`src/rtl/shift_add_mult_ctrl.sv`:
```
// Sequential shift-and-add unsigned multiplier: one shared ripple adder,
// one partial-product bit per cycle, with a start/busy/done handshake.
module shift_add_mult_ctrl #(
    parameter int WIDTH = 8
) (
    input  logic               clk,
    input  logic               rst,
    input  logic               start,
    input  logic [WIDTH-1:0]   a,
    input  logic [WIDTH-1:0]   b,
    output logic               busy,
    output logic               done,
    output logic [2*WIDTH-1:0] product
);

    localparam int CW = $clog2(WIDTH) + 1;

    localparam logic [1:0] S_IDLE = 2'd0;
    localparam logic [1:0] S_RUN  = 2'd1;
    localparam logic [1:0] S_DONE = 2'd2;

    logic [1:0]         state_q, state_d;
    logic [WIDTH-1:0]   mcand_q, mcand_d;
    logic [WIDTH-1:0]   acc_q, acc_d;
    logic [WIDTH-1:0]   mq_q, mq_d;
    logic [CW-1:0]      count_q, count_d;
    logic               busy_q, busy_d;
    logic               done_q, done_d;
    logic [2*WIDTH-1:0] product_q, product_d;

    logic [WIDTH:0]     carry;
    logic [WIDTH-1:0]   addend;
    logic [WIDTH-1:0]   sum;

    assign carry[0] = 1'b0;
    assign addend   = mq_q[0] ? mcand_q : '0;

    for (genvar i = 0; i < WIDTH; i++) begin : g_fa
        full_Adder u_fa (
            .in1  (acc_q[i]),
            .in2  (addend[i]),
            .cin  (carry[i]),
            .sum  (sum[i]),
            .cout (carry[i+1])
        );
    end

    always_comb begin
        state_d   = state_q;
        mcand_d   = mcand_q;
        acc_d     = acc_q;
        mq_d      = mq_q;
        count_d   = count_q;
        busy_d    = busy_q;
        done_d    = done_q;
        product_d = product_q;
        unique case (state_q)
            S_IDLE: begin
                if (start) begin
                    mcand_d   = a;
                    acc_d     = '0;
                    mq_d      = b;
                    count_d   = '0;
                    busy_d    = 1'b1;
                    product_d = '0;
                    state_d   = S_RUN;
                end
            end
            S_RUN: begin
                // Carry-out becomes the new accumulator MSB on every shift.
                {acc_d, mq_d} = {carry[WIDTH], sum, mq_q[WIDTH-1:1]};
                count_d       = count_q + CW'(1);
                if (count_q == CW'(WIDTH - 1)) begin
                    product_d = {carry[WIDTH], sum, mq_q[WIDTH-1:1]};
                    done_d    = 1'b1;
                    state_d   = S_DONE;
                end
            end
            S_DONE: begin
                done_d  = 1'b0;
                busy_d  = 1'b0;
                state_d = S_IDLE;
            end
            default: begin
                state_d = S_IDLE;
                busy_d  = 1'b0;
                done_d  = 1'b0;
            end
        endcase
    end

    always_ff @(posedge clk) begin
        if (rst) begin
            state_q   <= S_IDLE;
            mcand_q   <= '0;
            acc_q     <= '0;
            mq_q      <= '0;
            count_q   <= '0;
            busy_q    <= 1'b0;
            done_q    <= 1'b0;
            product_q <= '0;
        end else begin
            state_q   <= state_d;
            mcand_q   <= mcand_d;
            acc_q     <= acc_d;
            mq_q      <= mq_d;
            count_q   <= count_d;
            busy_q    <= busy_d;
            done_q    <= done_d;
            product_q <= product_d;
        end
    end

    assign busy    = busy_q;
    assign done    = done_q;
    assign product = product_q;

endmodule

// One-bit full adder cell used to build the shared ripple-carry adder.
module full_Adder (
    input  logic in1,
    input  logic in2,
    input  logic cin,
    output logic sum,
    output logic cout
);

    assign sum  = in1 ^ in2 ^ cin;
    assign cout = (in1 & in2) | (cin & (in1 ^ in2));

endmodule

```
`config.mk`:
```
export PLATFORM = asap7
export DESIGN_NAME = shift_add_mult_ctrl
export DESIGN_NICKNAME = d
export VERILOG_FILES = /design/src/rtl/shift_add_mult_ctrl.sv
export SDC_FILE = /design/constraint.sdc
export NUM_CORES = 1
export LEC_CHECK = 0
export BUFFER_PORTS_ARGS = -buffer_cell BUFx2_ASAP7_75t_R
export CAP_MARGIN = 30
export CORE_ASPECT_RATIO = 0.6
export CORE_MARGIN = 1.5
export CORE_UTILIZATION = 55
export CORNER = TC
export DETAILED_ROUTE_END_ITERATION = 8
export PLACE_DENSITY = 0.78
export SYNTH_ARGS = -nofsm -noshare
export SYNTH_HDL_FRONTEND = slang
export SYNTH_SLANG_ARGS = --single-unit
```
`constraint.sdc`:
```
# times in ps, capacitances in fF
create_clock -name clk -period 1402 [get_ports clk]
set_input_delay 420.6 -clock clk [delete_from_list [all_inputs] [get_ports clk]]
set_output_delay 420.6 -clock clk [all_outputs]
set_load 1 [all_outputs]
```
==> reports/qor.txt, run 1 <==
RR Endpoint - product[14]
# port buffers - 36
Io pins - 37
TritonCTS Buffers - 5
Area of the mapped netlist - 34.32 um2
Hold Path Depth - 2
Final period util - 0.4342
Tot GR Track Use - 0.06265
Post-placement cell count - 324
Area contributors post-synth - DFFHQNx1 41%, OR3x1 9.2%, AOI21x1 8.2%
CTS tree - done
Hold buffer count at CTS - 0
N_diodes - 0
Wire per inst - 1.762 um
First-pass GRT wire length - 977 um
Starting Density - 0.5691
Post-Synthesis Cells - 262
WP data required - 1457 ps
Hpwl dp - 432.6 um
Setup TNS - 0 ps
Post-route setup slack - 793.3 ps
Num rows - 22
Layout Nets - 313
DR vias/cell - 6.880
Leakage - 32.26 nW
Die Span Y - 9.119 um
Critical path endpoint category - register
Largest net degree at the start of global routing - 28
WHS Endpoint - product[4]
Routability cong. - 0.5163
CP Data Arrival Time - 664 ps
DIE AREA - 120.4 um2
Share of the yosys chip area belonging to registers - 0.4078
Drt total wl - 585 um
Post-Layout Inst Area - 37.60 um2
Worst Reg-to-Reg Cells - 15
Setup Skew - 5.924 ps
Worst hold path type - register to register
Area Growth Syn to Fin - 9.559%
DR iter-0 viols - 111
Largest area contributor in the synthesized netlist - DFFHQNx1
Unrepaired setup endpoints after global routing - false
First drt pass iteration count - 4
Post_cts resized - 0
Final design utilization - 0.6235
Share of the synthesized area in the top cell type - 0.4078
Slew @ Worst Pin - 225.1 ps
MaxCap Viol Count - 0
WS Path Type - input port to register
Worst-Skew Late Latency - 57 ps
Fin cells - 332
H-tree depth - 2
RR Startpoint - mq_q[0]
Slew Limit Fails - 0
Setup violators final - 0
Hold path start - product[4]
Root buffer cell - BUFx2
Vias in the first global route - 2014
Final Power - 79.77 uW
Startpoint Class - input port
Crit-path max FO - 27
Max-slew headroom - 0.2965
Clk sinks - 48
Final ANT Viol Nets - 0
Syn nets - 288
WHS - 64.31 ps
Chip Width - 13.20 um
Synthesis-stage register bit count - 48
Min Tclk post-route - 608.7 ps
Share of cells above drive strength 1 - 0.2674
Commonest non-fill, non-tap cells in the layout - 48 x DFFHQNx1, 43 x INVx1, 41 x BUFx2
Ys Warns - 1
PD cells - 2121 nW/um2
Worst vdd ir - 0.0007897 V
Routed via count - 2284
FF-to-FF setup slack - 880 ps
Setup slack after placement - 737.7 ps
Commonest non-fill, non-tap cell in the layout - DFFHQNx1
Final hold violations - 0
Area after DPL - 36.52 um2
Post-synthesis average cell area - 0.1310 um2
Synth cell types - 23
Congestion Overflow GR - 0
Clock tree buffer depth - 2
CTS clk-pin slew, worst paths - 46 ps
Status - finished clean
DRC - 0
Fmax - 1643 MHz
Setup bufs post-CTS - 0
Placeable Area - 60.30 um2
[logic make-up after synthesis]
kind of cell	Yosys count	share of synthesized area
flip-flops	48	0.4078
AND/OR/NAND/NOR	81	0.2094
adder cells (fa/ha/maj)	7	0.04163
buffers and inverters	61	0.1045
AO/OA/AOI/OAI	65	0.2366
[worst max-delay path, stage by stage]
cell	delay, ps
BUFx2	67
INVx1	93
OA211x2	73
[routing by layer]
metal	routed length (um)	global-route usage	vias up
M1	-	-	912
M5	20	0.01662	0
M6	0	0	0
M7	0	0	-
M4	65	0.03133	22
M3	227	0.09534	139
M2	272	0.1638	1211
[synth_stat cells]
library cell,instances
OA21x2,1
BUFx3,2
INVx1,43
NAND2x1,17
OAI22x1,14
AOI211x1,1
BUFx6f,5
AO21x1,4
OR4x2,2
DFFHQNx1,48
AO221x1,7
OR2x2,7
OA211x2,11
AND2x2,12
BUFx2,11
OR3x1,36
AND5x1,1
OAI21x1,3
FAx1,7
AOI21x1,24
NOR2x1,3
AND4x1,1
AND3x1,2
[flip-flops by register name, indices dropped and copies added (netlist names)]
signal and cells:
mq_q 8, done 1, state_q 2, mcand_q 8, busy 1, acc_q 8, product 16, count_q 4
[area by class of cell]
cell class                 count  area, um2
fill                         314      22.70
inverter                      43      1.881
timing repair buffer          36      2.624
clock buffer                   7      1.006
tap                           44      1.283
multi-input combinational    153      16.74
sequential                    48      14.00
clock inverter                 1    0.07290
[how the worst max path moves through the flow]
stage | start | end | slack [ps] | depth (start not counted)
after global routing | rst | mcand_q[2] | 785 | 3
after global placement | rst | mcand_q[3] | 738 | 3
after floorplan | start | product[4] | 808 | 5
after CTS | rst | mcand_q[2] | 803 | 3
after detailed placement | rst | mcand_q[2] | 738 | 3
final | rst | mcand_q[2] | 793 | 3
[power breakdown]
part / switching [mW] / total [mW] / internal [mW]
clock network: 0.0132 / 0.0272 / 0.0140
logic: 0.00515 / 0.00887 / 0.00371
registers: 0.00184 / 0.0437 / 0.0419
No activity file was read; power rests on OpenSTA's default activity.
==> inputs of run 2 (changes only) <==
==> constraint.sdc (replaced) <==
# times in ps, capacitances in fF
create_clock -name clk -period 600 [get_ports clk]
set_input_delay 180 -clock clk [delete_from_list [all_inputs] [get_ports clk]]
set_output_delay 180 -clock clk [all_outputs]
set_load 1 [all_outputs]
==> run 2 against run 1 <==
Via count barely moved. Clock-buffer cell count up 1. Sequential share of layout area is 0.19 points higher. Critical endpoint is now product[14]. Largest power group unchanged. Highest routed layer unchanged.
==> reports/qor.txt, run 2 (synthesis gave the netlist of run 1 again) <==
Final hold violations - 0 (unchanged)
Critical Path, Cell by Cell - OR3x1 > FAx1 > INVx1 > FAx1 > INVx1 > FAx1 > INVx1 > FAx1 > INVx1 > FAx1 > INVx1 > FAx1 > FAx1 > OR3x1 > AOI21x1
CTS clk-pin slew, worst paths - 43 ps (-2 ps)
MaxCap Viol Count - 0 (unchanged)
RR Endpoint - product[14]
WP data required - 641 ps (-816 ps)
Vias in the first global route - 1994 (-0.99%)
Hold Path Depth - 2 (unchanged)
M4 Use GR - 0.02842 (-0.002907)
Largest net degree at the start of global routing - 28 (unchanged)
Setup violators final - 0 (unchanged)
Area after DPL - 36.52 um2 (unchanged)
Drt total wl - 591 um (+1.0%)
Fmax - 1954 MHz
Commonest non-fill, non-tap cells in the layout - 48 x DFFHQNx1, 43 x INVx1, 41 x BUFx2
DR iter-0 viols - 82 (-26%)
Crit path top cell by count - FAx1
Internal power - 132.0 uW (+120%)
Congestion Overflow GR - 0 (unchanged)
Worst-Skew Late Latency - 57 ps (about the same)
Post_cts resized - 0 (unchanged)
Setup slack after placement - 96.92 ps (-640.7 ps)
Hpwl dp - 421.6 um (-2.5%)
Hold path start - product[5]
Critical path endpoint category - register
DRC - 0 (unchanged)
Sw Ratio - 0.2614 (+0.008536)
Max-slew headroom - 0.2788 (-0.01767)
Max reg flops - 16 (unchanged)
TritonCTS Buffers - 5 (unchanged)
Area Growth Syn to Fin - 9.007%
Final Power - 178.7 uW (+120%)
Clock network fraction of design power - 0.313 (-0.028)
WHS Endpoint - product[5]
First-pass GRT wire length - 965 um (-1.2%)
Delay of the slowest critical-path stage - 86 ps (-7 ps)
Hold buffer count at CTS - 0 (unchanged)
Startpoint Class - register
Starting Density - 0.5691 (unchanged)
M3 Track Usage GR - 0.09347 (-0.001875)
Final ANT Viol Nets - 0 (unchanged)
NetSw - 46.72 uW (+130%)
Clk sinks - 48 (unchanged)
Slew Limit Fails - 0 (unchanged)
DIE AREA - 120.4 um2 (unchanged)
# port buffers - 36 (unchanged)
Leakage - 31.91 nW (-1.1%)
PD cells - 4778 nW/um2 (+130%)
Routed via count - 2283 (-0.044%)
Routability cong. - 0.5109 (-1.0%)
Fin cells - 332 (unchanged)
Layout Nets - 313 (unchanged)
DR vias/cell - 6.877 (about the same)
Unrepaired setup endpoints after global routing - false
Final period util - 0.8530
CTS tree - done
Commonest non-fill, non-tap cell in the layout - DFFHQNx1
Chip Width - 13.20 um (unchanged)
M3 WL post-DR - 231 um (+1.8%)
Most crowded layer after global routing - M2
WS Path Type - register to register
First drt pass iteration count - 4 (unchanged)
Bufs and invs on worst path - 5 (+3)
H-tree depth - 2 (unchanged)
M2 Use GR - 0.1658 (+0.001994)
Seq pwr share - 0.572 (+0.024)
Top delay family on crit path - adder cells
Die Span Y - 9.119 um (unchanged)
RR Startpoint - mq_q[0]
Post-route setup slack - 88.19 ps (-705.1 ps)
Wire per inst - 1.780 um (+1.0%)
Status - finished clean
Setup bufs post-CTS - 0 (unchanged)
Tot GR Track Use - 0.06184 (-0.0008092)
Crit-path max FO - 10 (-63%)
Placeable Area - 60.30 um2 (unchanged)
Slew @ Worst Pin - 230.8 ps (+5.653 ps)
Setup Skew - 5.934 ps (+0.009740 ps)
Length of routed wiring on M2 - 268 um (-1.5%)
Post-Layout Inst Area - 37.41 um2 (-0.50%)
Num rows - 22 (unchanged)
M4 routed WL - 72 um (+11%)
Setup TNS - 0 ps (unchanged)
Worst vdd ir - 0.002522 V (+220%)
FF-to-FF setup slack - 88 ps (-792 ps)
Share of cells above drive strength 1 - 0.2674 (unchanged)
Io pins - 37 (unchanged)
WHS - 63.94 ps (-0.3707 ps)
Final design utilization - 0.6204 (-0.003143)
N_diodes - 0 (unchanged)
Post-placement cell count - 324 (unchanged)
Clock tree buffer depth - 2 (unchanged)
Comb pwr share - 0.115 (+0.004)
Critical path's slowest cell - DFFHQNx1
Min Tclk post-route - 511.8 ps
CP Data Arrival Time - 553 ps (-110 ps)
Root buffer cell - BUFx2
Worst Reg-to-Reg Cells - 15 (unchanged)
Worst hold path type - register to register
[run 2: cell types whose count changed in the layout (fill, tap and decap cells not counted)]
cell,change
BUFx10,+1
BUFx24,-1
BUFx4f,+1
INVx3,-1
[run 2: cell type report]
cell class              instances  area, um2
clock buffers                   8     0.8894
fillers                       349      22.89
inverters                      43      1.881
multi-input cells             153      16.74
flip-flops and latches         48      14.00
well taps                      44      1.283
repair buffers                 36      2.624
[run 2: worst register-to-register path: stages, from the launching register on]
cell and delay (ps):
DFFHQNx1 86, OR3x1 47, FAx1 24, INVx1 17, FAx1 23, INVx1 18, FAx1 23, INVx1 18
FAx1 23, INVx1 18, FAx1 23, INVx1 18, FAx1 34, FAx1 75, OR3x1 42, AOI21x1 12
[run 2: worst max-delay path by stage]
stage             from           to  slack [ps]  cells after the start
2_1_floorplan  mq_q[0]  product[14]         118                     16
3_3_place_gp   mq_q[0]  product[14]         101                     15
3_5_place_dp   mq_q[0]  product[14]          97                     15
4_1_cts        mq_q[0]  product[14]          84                     15
5_1_grt        mq_q[0]  product[14]          61                     15
6_report       mq_q[0]  product[14]          88                     15
[run 2: per-layer routing]
metal	vias to the layer above	share of wire
M1	912	-
M2	1198	0.45
M3	147	0.39
M4	26	0.12
M5	0	0.032
M6	0	0
M7	-	0
[run 2: power by group through the flow]
| stage | combinational, mW | clock (mW) | sequential [mW] |
|---|---|---|---|
| floorplan | 0.0203 | 0 | 0.105 |
| global placement | 0.0205 | 0 | 0.106 |
| detailed placement | 0.0206 | 0 | 0.107 |
| CTS | 0.0207 | 0.0562 | 0.102 |
| global route | 0.0217 | 0.0591 | 0.103 |
| finish | 0.0206 | 0.0559 | 0.102 |
